--- config.mk ---
export PLATFORM = ihp-sg13g2
export DESIGN_NAME = shift_receiver_8bits
export DESIGN_NICKNAME = d
export VERILOG_FILES = /design/src/rtl/shift_receiver_8bits.sv
export SDC_FILE = /design/constraint.sdc
export NUM_CORES = 1
export LEC_CHECK = 0
export BUFFER_PORTS_ARGS = -buffer_cell sg13g2_buf_4
export CORE_AREA = 18 18 81 84
export DETAILED_ROUTE_END_ITERATION = 7
export DIE_AREA = 0 0 99 102
export HOLD_SLACK_MARGIN = 0.02
export PLACE_DENSITY_LB_ADDON = 0.3
export SYNTH_ARGS = -nofsm -noshare
export SYNTH_HDL_FRONTEND = slang
export SYNTH_SLANG_ARGS = --single-unit
--- constraint.sdc ---
create_clock -name clock -period 1.35 [get_ports clock]
set_input_delay 0.27 -clock clock [delete_from_list [all_inputs] [get_ports clock]]
set_output_delay 0.27 -clock clock [all_outputs]
set_load 0.01 [all_outputs]
--- src/rtl/shift_receiver_8bits.sv ---
// Serial-to-parallel receiver: rebuilds LSB-first serial frames into WIDTH-bit words.
// Latency: data_valid rises on the edge that accepts the last bit of a frame.
// Backpressure: one-entry valid/ready buffer; a word completing while the buffer is full is dropped and sets overrun.
//
// Ports:
//   clock, reset_n                  rising-edge clock, async active-low reset
//   serial_in, bit_valid            serial bit and its one-cycle qualifier
//   frame_start                     current qualified bit is bit 0 of a new frame
//   data_ready                      consumer accepts data_out this cycle
//   clear_flags                     synchronous clear of overrun / frame_error
//   data_out, data_valid            buffered word and its valid flag
//   parity_error                    parity status of the buffered word (0 without parity)
//   overrun, frame_error            sticky error flags
//   busy                            a frame is in progress
//
// Optional feature: define SHIFT_RECEIVER_PARITY_EN to append one even-parity
// bit to every frame, received in the PARITY state.

module shift_receiver_8bits #(
  parameter int WIDTH = 8
) (
  input  logic             clock,
  input  logic             reset_n,
  input  logic             serial_in,
  input  logic             bit_valid,
  input  logic             frame_start,
  input  logic             data_ready,
  input  logic             clear_flags,
  output logic [WIDTH-1:0] data_out,
  output logic             data_valid,
  output logic             parity_error,
  output logic             overrun,
  output logic             frame_error,
  output logic             busy
);

  localparam int CW = $clog2(WIDTH + 1);

  typedef enum logic [1:0] {
    IDLE   = 2'd0,
    SHIFT  = 2'd1
`ifdef SHIFT_RECEIVER_PARITY_EN
    ,
    PARITY = 2'd2
`endif
  } state_t;

  state_t           state;
  state_t           state_nxt;
  logic [CW-1:0]    count;
  logic [WIDTH-1:0] shreg;
  logic [WIDTH-1:0] shift_nxt;
  logic [WIDTH-1:0] word;
  logic             restart;
  logic             word_done;
  logic             load;
  logic             drain;
`ifdef SHIFT_RECEIVER_PARITY_EN
  logic             word_par;
`endif

  // New bit enters at the top and the oldest bit walks down to bit 0, so
  // after WIDTH shifts the first received bit sits in data bit 0.
  assign shift_nxt = WIDTH'({serial_in, shreg} >> 1);

  // State register
  always_ff @(posedge clock or negedge reset_n) begin
    if (!reset_n) begin
      state <= IDLE;
    end else begin
      state <= state_nxt;
    end
  end

  // Next-state logic plus the per-cycle frame events it decides
  always_comb begin
    state_nxt = state;
    restart   = 1'b0;
    word_done = 1'b0;
    word      = shift_nxt;
`ifdef SHIFT_RECEIVER_PARITY_EN
    word_par  = 1'b0;
`endif
    if (bit_valid) begin
      if (frame_start) begin
        // A frame-start bit always begins a fresh frame; mid-frame it also
        // abandons the partial one.
        restart   = (state != IDLE);
        state_nxt = SHIFT;
      end else begin
        case (state)
          SHIFT: begin
            if (count == CW'(WIDTH - 1)) begin
`ifdef SHIFT_RECEIVER_PARITY_EN
              state_nxt = PARITY;
`else
              state_nxt = IDLE;
              word_done = 1'b1;
`endif
            end
          end
`ifdef SHIFT_RECEIVER_PARITY_EN
          PARITY: begin
            state_nxt = IDLE;
            word_done = 1'b1;
            word      = shreg;
            word_par  = (^shreg) ^ serial_in;
          end
`endif
          default: ;
        endcase
      end
    end
  end

  // Output / handshake decode
  always_comb begin
    busy  = (state != IDLE);
    drain = data_valid && data_ready;
    // The buffer accepts a word when empty or when it is emptied this cycle.
    load  = word_done && (!data_valid || data_ready);
  end

  // Datapath: shift register, bit counter, output buffer, sticky flags
  always_ff @(posedge clock or negedge reset_n) begin
    if (!reset_n) begin
      count       <= '0;
      shreg       <= '0;
      data_out    <= '0;
      data_valid  <= 1'b0;
      overrun     <= 1'b0;
      frame_error <= 1'b0;
    end else begin
      if (bit_valid) begin
        if (frame_start) begin
          shreg <= {serial_in, {(WIDTH - 1){1'b0}}};
          count <= CW'(1);
        end else if (state == SHIFT) begin
          shreg <= shift_nxt;
          count <= (count == CW'(WIDTH - 1)) ? '0 : count + CW'(1);
        end
      end

      if (load) begin
        data_out   <= word;
        data_valid <= 1'b1;
      end else if (drain) begin
        data_valid <= 1'b0;
      end

      // Set events take priority over clear_flags.
      overrun     <= (word_done && !load) || (overrun && !clear_flags);
      frame_error <= restart || (frame_error && !clear_flags);
    end
  end

`ifdef SHIFT_RECEIVER_PARITY_EN
  // Parity status travels with the word it describes.
  always_ff @(posedge clock or negedge reset_n) begin
    if (!reset_n) begin
      parity_error <= 1'b0;
    end else if (load) begin
      parity_error <= word_par;
    end
  end
`else
  assign parity_error = 1'b0;
`endif

endmodule

==> metrics.md, run 1 <==
| Metric | Value |
|---|---|
| Outcome | `complete, no violations` |
| Slew margin rel. | `90.6%` |
| Leakage power | `128 nW` |
| DIE AREA | `0.0101 mm2` |
| Synth Warn # | `1` |
| Minimum clock period | `1.10 ns` |
| CTS max path bufs | `2` |
| Slowest-stage cell, CP | `dfrbpq_1` |
| Total number of vias | `~700` |
| Core Area | `roughly 0.0040 mm2` |
| Detailed Route Iter0 Violations | `33` |
| Max-capacitance violation count | `0` |
| Crit path max-delay family | `simple AND/OR/NAND/NOR gates` |
| Non-filler cells, final | `between 100 and 150` |
| Final Util | `54.3%` |
| Antenna cell count | `0` |
| Routed Antenna Nets | `0` |
| Clk root buf | `buf_2` |
| Setup TNS | `0 ns` |
| Worst R2R End | `data_out[4]` |
| Final setup margin | `approximately 0.25 ns` |
| R2r startpoint | `state[0]` |
| Port Buffer Count | `18` |
| Initial antenna violation count | `0` |
| Setup Fix Bufs, Post-CTS | `0` |
| Syn_nets | `99` |
| Fmax | `911 MHz` |
| Placed Cells | `roughly 110` |
| Cells after Synth | `slightly above 90` |
| Hold_buf cts | `0` |
| Depth of the worst register-to-register path | `4` |
| H-tree lvl count | `2` |
| Largest net degree at the start of global routing | `9` |
| Post-DP Area | `0.00213 mm2` |
| Critical Path Fanout Max | `8` |
| CP Class | `reg -> reg` |
| RePlAce Congestion | `about 0.47` |
| Unique masters post-synth | `19` |
| Crit path launch type | `flip-flop` |
| CP required | `between 1 and 1.5 ns` |
| Layout Cell Area excl Fill | `around 0.0022 mm2` |
| Die Y-Extent | `between 100 and 150 um` |
| Crit share post-route | `around 81%` |
| First-pass GRT wire length | `roughly 4.7 mm` |
| Synth Cell Area | `approximately 0.0019 mm2` |
| Wire per inst | `24.5 um` |
| R2R Setup Slk | `around 0.25 ns` |
| Area Growth Syn to Fin | `16.6%` |
| Pwr Density | `746 mW/mm2` |
| Tap cells | `0` |
| Worst min path class | `in -> async` |
| Clock sinks | `23` |
| Setup Skew | `0.00652 ns` |
| I/O pin total | `20` |
| CTS tree | `built` |
| Critical path depth | `4` |
| Crit-path cells | `nand3b_1 -> nor4_2 -> buf_1 -> mux2_1` |
| Via density | `5.97` |
| Clk Latency, worst-skew pair | `0.19 ns` |
| Worst Setup SP | `state[0]` |
| Pins Over Slew Limit | `0` |
| Tot Pwr | `roughly 1.6 mW` |
| Routed WL | `between 2 and 3 mm` |
| Starting density of the core | `a little under half` |
| Worst-path clk slew | `0.07 ns` |
| Setup crit end kind | `flip-flop` |
| Die Wd | `99 um` |
| DP Worst Slack | `0.176 ns` |
| Unrepaired setup endpoints after global routing | `no` |
| TritonRoute pass-1 iters | `4` |
| Hold Violations, Final | `0` |
| Overflow after GRT | `0` |
| WP data arrival | `1.17 ns` |
| Worst path bufs/invs | `1` |
| Max-fanout violation count | `0` |
| VDD IR max | `4.55 mV` |
| Max stage delay on crit path | `0.27 ns` |
| Final setup fails | `0` |
| Number of global-route vias before repair | `~730` |
| NumNets Final | `126` |
| Post-CTS sizing | `0` |
| Fill cell count | `211` |
| Num rows | `17` |
| Gr usage total | `roughly 4.4%` |
| Mapped Avg Cell Area | `20.3 um2` |
| Layout cell share with drive strength beyond 1 | `20.3%` |
| Seq cells post-synth | `23` |
| WHS | `0.266 ns` |
| Register area share after synthesis | `60.3%` |
| Num CTS Buffers | `5` |
| DRC | `0` |
| Slew @ Worst Pin | `approximately 0.23 ns` |
| DP Wirelength | `approximately 2.2 mm` |
| CP Capture Point | `data_out[4]` |
==> registers in the layout, indices dropped and copies added (netlist names) <==
signal and count:
count 4, data_out 8, data_valid 1, frame_error 1
overrun 1, shreg 7, state 1
==> cells by family (layout without fill, tap and decap cells) <==
logic type	Yosys count	after routing	share of synthesized area, %
compound gates	19	19	10.3
buf+inv	11	37	4.47
flops	23	23	60.3
mux	12	12	11.7
other cells	1	1	0.388
simple gates	26	26	12.9
==> area by class of cell <==
class / instances / area (um2) / share of cell area (%)
inverter: 7 / 38.1 / 1.75
timing repair buffer: 24 / 305 / 14.0
sequential: 23 / 1130 / 51.7
clock buffer: 5 / 45.4 / 2.08
multi-input combinational: 57 / 651 / 29.9
clock inverter: 1 / 5.44 / 0.250
tie: 1 / 7.26 / 0.333
==> synth_stat cells (all sizes together) <==
cell    instances  area, um2
dfrbpq         23       1130
and4            1       14.5
nand2          11       79.8
nor3            1       9.07
nand2b          2       18.1
or3             1       12.7
nand3b          1       12.7
mux2           12        218
inv             7       38.1
a21o            2       25.4
nand3           1       9.07
nor4            1       21.8
buf             4       45.4
nor2b           5       45.4
and2            2       18.1
tielo           1       7.26
a22oi           7       75.9
o21ai          10       90.7
==> report_power, final <==
part	internal [mW]	switching, mW
sequential	1.07	0.0665
combinational	0.169	0.110
clock	0.0764	0.134
==> worst min-delay path by stage <==
stage	depth (start not counted)	startpoint	end
after floorplan	1	count[3]	count[3]
after global placement	1	count[3]	count[3]
after detailed placement	1	count[3]	count[3]
after CTS	1	reset_n	shreg[7]
after global routing	1	reset_n	shreg[7]
final	1	reset_n	shreg[6]
==> routing by layer <==
layer	vias to the layer above	track usage, %	wire (um)
Metal4	0	0.282	139
Metal1	386	-	-
Metal5	-	0	0
Metal2	296	11.4	1570
Metal3	22	6.58	1170
==> layout by cell type, fill, tap and decap left out <==
| cell type | Yosys | final |
|---|---|---|
| dfrbpq_1 | 23 | 23 |
| buf_4 | 0 | 18 |
| mux2_1 | 12 | 12 |
| nand2_1 | 11 | 11 |
| o21ai_1 | 10 | 10 |
| inv_1 | 7 | 8 |
| a22oi_1 | 7 | 7 |
| buf_1 | 3 | 6 |
| nor2b_1 | 5 | 5 |
| buf_2 | 0 | 5 |
| a21o_1 | 2 | 2 |
| and2_1 | 2 | 2 |
| nand2b_1 | 2 | 2 |
| nor4_2 | 1 | 1 |
| nor3_1 | 1 | 1 |
| nand3_1 | 1 | 1 |
| and4_1 | 1 | 1 |
| nand3b_1 | 1 | 1 |
| or3_1 | 1 | 1 |
| tielo | 1 | 1 |
==> worst register-to-register path, delay by kind of cell (launching register included) <==
kind                   cells  stage delay (ns)
and+or+nand+nor            2             0.28
DFF                        1             0.27
buffers and inverters      1             0.22
muxes                      1             0.21
Note: power is estimated with default switching activity, not from simulation.
==> run 2: changes to the inputs <==
- clock period: 1.35 -> 1.1 ns (I/O delays scaled with it)
==> run 2 against run 1 <==
Compared with the run above:
- via count is 7.0% higher
- total power rose by 24%
- die area stayed put
- largest power group unchanged
- clock-buffer cell count is the same
- critical path type unchanged
- clock power is 25% higher
- sequential power rose by 22%
==> metrics.md, run 2 (synthesized netlist as in run 1, its figures left out) <==
| Metric | Value |
|---|---|
| Routed Antenna Nets | `0` |
| DP Worst Slack | `~0.11 ns` |
| Worst R2R End | `data_out[3]` |
| Minimum clock period | `0.981 ns` |
| Total number of vias | `~750` |
| Critical Path Fanout Max | `8` |
| Clk root buf | `buf_2` |
| Slew margin rel. | `90.8%` |
| Clock power frac | `13.0%` |
| CP Class | `reg -> reg` |
| Slowest-stage cell, CP | `dfrbpq_1` |
| Pins Over Slew Limit | `0` |
| Crit-path cells | `nand2_1 -> nor4_2 -> buf_4 -> mux2_1` |
| Slew @ Worst Pin | `0.232 ns` |
| Port Buffer Count | `18` |
| Sw Share | `19.8%` |
| Crit path max-delay family | `simple AND/OR/NAND/NOR gates` |
| Max-capacitance violation count | `0` |
| Detailed Route Iter0 Violations | `84` |
| Setup crit end kind | `flip-flop` |
| Max-fanout violation count | `0` |
| Core Area | `0.00401 mm2` |
| Hold Violations, Final | `0` |
| Starting density of the core | `46.6%` |
| Largest net degree at the start of global routing | `9` |
| DRC | `0` |
| Worst-path clk slew | `0.07 ns` |
| Die Y-Extent | `roughly 100 um` |
| Crit path launch type | `flip-flop` |
| WP data arrival | `1.07 ns` |
| DP Wirelength | `around 2.4 mm` |
| Clk Latency, worst-skew pair | `0.20 ns` |
| Setup TNS | `0 ns` |
| RePlAce Congestion | `0.472` |
| Largest register by flop count | `data_out` |
| Crit share post-route | `around nine tenths` |
| I/O pin total | `20` |
| Clock sinks | `23` |
| CTS max path bufs | `2` |
| H-tree lvl count | `2` |
| TritonRoute pass-1 iters | `4` |
| Initial antenna violation count | `0` |
| CTS tree | `built` |
| Largest regs | `data_out x8, shreg x7, count x4` |
| DIE AREA | `0.0101 mm2` |
| Worst min path class | `in -> async` |
| Combinational power share | `18.1%` |
| Depth of the worst register-to-register path | `4` |
| Layout Cell Area excl Fill | `roughly 0.0022 mm2` |
| Final setup margin | `0.119 ns` |
| Post-CTS sizing | `0` |
| CP required | `1.18 ns` |
| NumNets Final | `about 130` |
| Final Util | `55.1%` |
| Final setup fails | `0` |
| Cell Int Power | `approximately 1.6 mW` |
| WHS | `0.213 ns` |
| Flop pwr share | `just under 70%` |
| Gr usage total | `about 4.7%` |
| Antenna cell count | `0` |
| Die Wd | `99 um` |
| Worst path bufs/invs | `1` |
| Num CTS Buffers | `5` |
| Setup Fix Bufs, Post-CTS | `0` |
| CP Capture Point | `data_out[3]` |
| Leakage power | `125 nW` |
| Outcome | `complete, no violations` |
| Area Growth Syn to Fin | `18.2%` |
| Post-DP Area | `0.00216 mm2` |
| Fmax | `between 1000 and 1500 MHz` |
| Layout cell share with drive strength beyond 1 | `20.7%` |
| Max stage delay on crit path | `~0.26 ns` |
| Max FFs per register | `8` |
| Commonest non-fill, non-tap cells in the layout | `dfrbpq_1, buf_4, mux2_1, nand2_1, o21ai_1` |
| Num rows | `17` |
| R2R Setup Slk | `0.12 ns` |
| R2r startpoint | `count[0]` |
| Via density | `6.22` |
| Hold_buf cts | `0` |
| Overflow after GRT | `0` |
| First-pass GRT wire length | `4.95 mm` |
| Routed WL | `3.05 mm` |
| Commonest non-fill, non-tap cell in the layout | `dfrbpq_1` |
| Number of global-route vias before repair | `740` |
| Switching power | `0.399 mW` |
| Setup Skew | `0.00630 ns` |
| VDD IR max | `roughly 5.0 mV` |
| Pwr Density | `913 mW/mm2` |
| Critical path depth | `4` |
| Worst Setup SP | `count[0]` |
| Unrepaired setup endpoints after global routing | `no` |
| Wire per inst | `25.2 um` |
| Tap cells | `0` |
-- run 2: how the worst min path moves through the flow --
stage          cells past startpoint        to  slack (ns)
2_1_floorplan                      1  count[3]        0.25
3_3_place_gp                       1  count[3]        0.27
3_5_place_dp                       1  count[3]        0.27
4_1_cts                            1  shreg[7]        0.21
5_1_grt                            1  shreg[7]        0.19
6_report                           1  shreg[7]        0.21
-- run 2: metrics by stage --
stage / power [mW] / cells
2_1_floorplan: 1.61 / 92
3_3_place_gp: 1.76 / 115
3_5_place_dp: 1.78 / 115
4_1_cts: 2.03 / 121
5_1_grt: 2.11 / 121
6_report: 2.02 / 121
-- run 2: worst register-to-register path: cells and delay by family, from the launching register on --
kind	cells	stage delay, ns
and+or+nand+nor	2	0.27
DFF	1	0.26
muxes	1	0.17
buffers and inverters	1	0.16
-- run 2: layer usage --
metal / vias to the layer above / wire length (um) / track usage (%)
Metal1: 391 / - / -
Metal3: 14 / 1270 / 6.69
Metal4: 0 / 69 / 0.141
Metal5: - / 0 / 0
Metal2: 348 / 1720 / 12.6
-- run 2: area by class of cell --
type                            instances  area [um2]
Fill cell                             218        1800
Clock buffer                            5        45.4
Timing Repair Buffer                   27         334
Tie cell                                1        7.26
Clock inverter                          1        5.44
Inverter                                7        38.1
Sequential cell                        23        1130
Multi-Input combinational cell         57         651
-- run 2: power by group through the flow --
stage | logic [mW] | clock network [mW] | registers [mW]
floorplan | 0.200 | 0 | 1.41
global placement | 0.355 | 0 | 1.40
detailed placement | 0.370 | 0 | 1.41
CTS | 0.371 | 0.272 | 1.39
global route | 0.402 | 0.301 | 1.40
finish | 0.364 | 0.263 | 1.39
==> run 3: changes to the inputs <==
--- a/constraint.sdc
+++ b/constraint.sdc
@@ -3,2 +3,2 @@
 set_output_delay 0.22 -clock clock [all_outputs]
-set_load 0.01 [all_outputs]
+set_load 0.05 [all_outputs]
==> run 3 against run 2 <==
Compared with the run above:
- combinational power rose by 27%
- register-to-register slack got worse by 0.02 ns
- largest power group unchanged
- highest routed layer unchanged
- critical endpoint is now data_out[1]
- critical path depth did not move
- sequential power barely moved
==> metrics.md, run 3 (synthesized netlist as in run 1, its figures left out) <==
| Metric | Value |
|---|---|
| Outcome | `complete, no violations` |
| WP data arrival | `1.08 ns` |
| CP required | `~1.2 ns` |
| Unrepaired setup endpoints after global routing | `no` |
| CTS max path bufs | `2` |
| R2r startpoint | `count[1]` |
| Area Growth Syn to Fin | `18.6%` |
| Hold Violations, Final | `0` |
| Largest net degree at the start of global routing | `9` |
| Max-fanout violation count | `0` |
| Largest register by flop count | `data_out` |
| Gr usage total | `4.39%` |
| CP Class | `reg -> reg` |
| Max-capacitance violation count | `0` |
| Placed Cells | `114` |
| Layout Cell Area excl Fill | `0.00222 mm2` |
| Post-CTS sizing | `0` |
| Clk root buf | `buf_2` |
| Wl on Metal2 | `1.61 mm` |
| Starting density of the core | `46.6%` |
| Wire per inst | `24.2 um` |
| WHS | `about 0.19 ns` |
| I/O pin total | `20` |
| Leakage power | `123 nW` |
| CTS tree | `built` |
| Commonest non-fill, non-tap cell in the layout | `dfrbpq_1` |
| NumNets Final | `~130` |
| Layout cell share with drive strength beyond 1 | `a little over a fifth` |
| Worst min path class | `in -> async` |
| Worst Setup SP | `count[1]` |
| Die Wd | `slightly below 100 um` |
| Non-filler cells, final | `122` |
| TritonRoute pass-1 iters | `4` |
| Setup TNS | `0 ns` |
| Pwr Density | `968 mW/mm2` |
| Worst R2R End | `data_out[1]` |
| H-tree lvl count | `2` |
| Tap cells | `0` |
| Clk Latency, worst-skew pair | `~0.21 ns` |
| Core Area | `0.00401 mm2` |
| Initial antenna violation count | `0` |
| Routed Antenna Nets | `0` |
| Worst-path clk slew | `0.08 ns` |
| DIE AREA | `0.0101 mm2` |
| Via density | `5.90` |
| Detailed Route Iter0 Violations | `56` |
| R2R Setup Slk | `0.10 ns` |
| Minimum clock period | `1.00 ns` |
| Max FFs per register | `8` |
| Fmax | `1000 MHz` |
| Largest regs | `data_out x8, shreg x7, count x4` |
| Number of global-route vias before repair | `764` |
| Crit path launch type | `flip-flop` |
| Final setup fails | `0` |
| Slew @ Worst Pin | `0.217 ns` |
| Setup Skew | `around 0.016 ns` |
| Fill cell count | `222` |
| Critical Path Fanout Max | `8` |
| DRC | `0` |
| DP Wirelength | `2.31 mm` |
| Slew margin rel. | `about nine tenths` |
| WL Metal3 | `1.23 mm` |
| Setup Fix Bufs, Post-CTS | `0` |
| Overflow after GRT | `0` |
| CP Capture Point | `data_out[1]` |
| Num rows | `17` |
| Setup crit end kind | `flip-flop` |
| First-pass GRT wire length | `4.70 mm` |
| Crit share post-route | `90.9%` |
| Post-DP Area | `approximately 0.0022 mm2` |
| Final Util | `55.3%` |
| VDD IR max | `9.76 mV` |
| Num CTS Buffers | `5` |
| Antenna cell count | `0` |
| Commonest non-fill, non-tap cells in the layout | `dfrbpq_1, buf_4, mux2_1, nand2_1, o21ai_1` |
| WL Metal4 | `about 120 um` |
| Depth of the worst register-to-register path | `4` |
| Die Y-Extent | `a little over 100 um` |
| Clock sinks | `23` |
| Routed WL | `about 3.0 mm` |
| Pins Over Slew Limit | `0` |
| RePlAce Congestion | `about 0.46` |
| Hold_buf cts | `0` |
| Total number of vias | `720` |
| Port Buffer Count | `18` |
run 3: how the worst min path moves through the flow:
| stage | start | to | slack [ns] | cells after the start |
|---|---|---|---|---|
| detailed placement | count[3] | count[3] | 0.26 | 1 |
| finish | reset_n | shreg[7] | 0.19 | 1 |
| global placement | count[3] | count[3] | 0.27 | 1 |
| floorplan | count[3] | count[3] | 0.25 | 1 |
| CTS | reset_n | shreg[7] | 0.18 | 1 |
| global route | reset_n | shreg[7] | 0.16 | 1 |
run 3: stage by stage:
step	worst slack (ns)	total power, mW
floorplan	-0.0508	1.72
global placement	0.102	1.87
detailed placement	0.0839	1.89
CTS	0.101	2.16
global route	0.0412	2.24
finish	0.100	2.15
run 3: cell type report:
type / instances / area (um2) / share of cell area [%]
clock buffer: 7 / 59.9 / 2.70
clock inverter: 1 / 5.44 / 0.245
inverter: 7 / 38.1 / 1.72
multi-input combinational: 57 / 651 / 29.4
sequential: 23 / 1130 / 50.9
tie: 1 / 7.26 / 0.327
timing repair buffer: 26 / 327 / 14.7
run 3: critical path, cell delays in order, from the launching register on:
cell,delay (ns)
dfrbpq_1,0.25
nand2_1,0.13
nor4_2,0.16
buf_4,0.16
mux2_1,0.17
run 3: metal layers:
layer / track usage, % / vias to the layer above / share of wire, %
Metal5: 0 / - / 0
Metal4: 0 / 0 / 4.0
Metal3: 6.43 / 22 / 41
Metal2: 11.7 / 306 / 55
Metal1: - / 392 / -
run 3: power breakdown:
part / internal (mW) / total, mW / switching [mW]
Sequential: 1.31 / 1.39 / 0.0816
Combinational: 0.212 / 0.463 / 0.250
Clock: 0.114 / 0.289 / 0.175
Total: 1.64 / 2.15 / 0.507
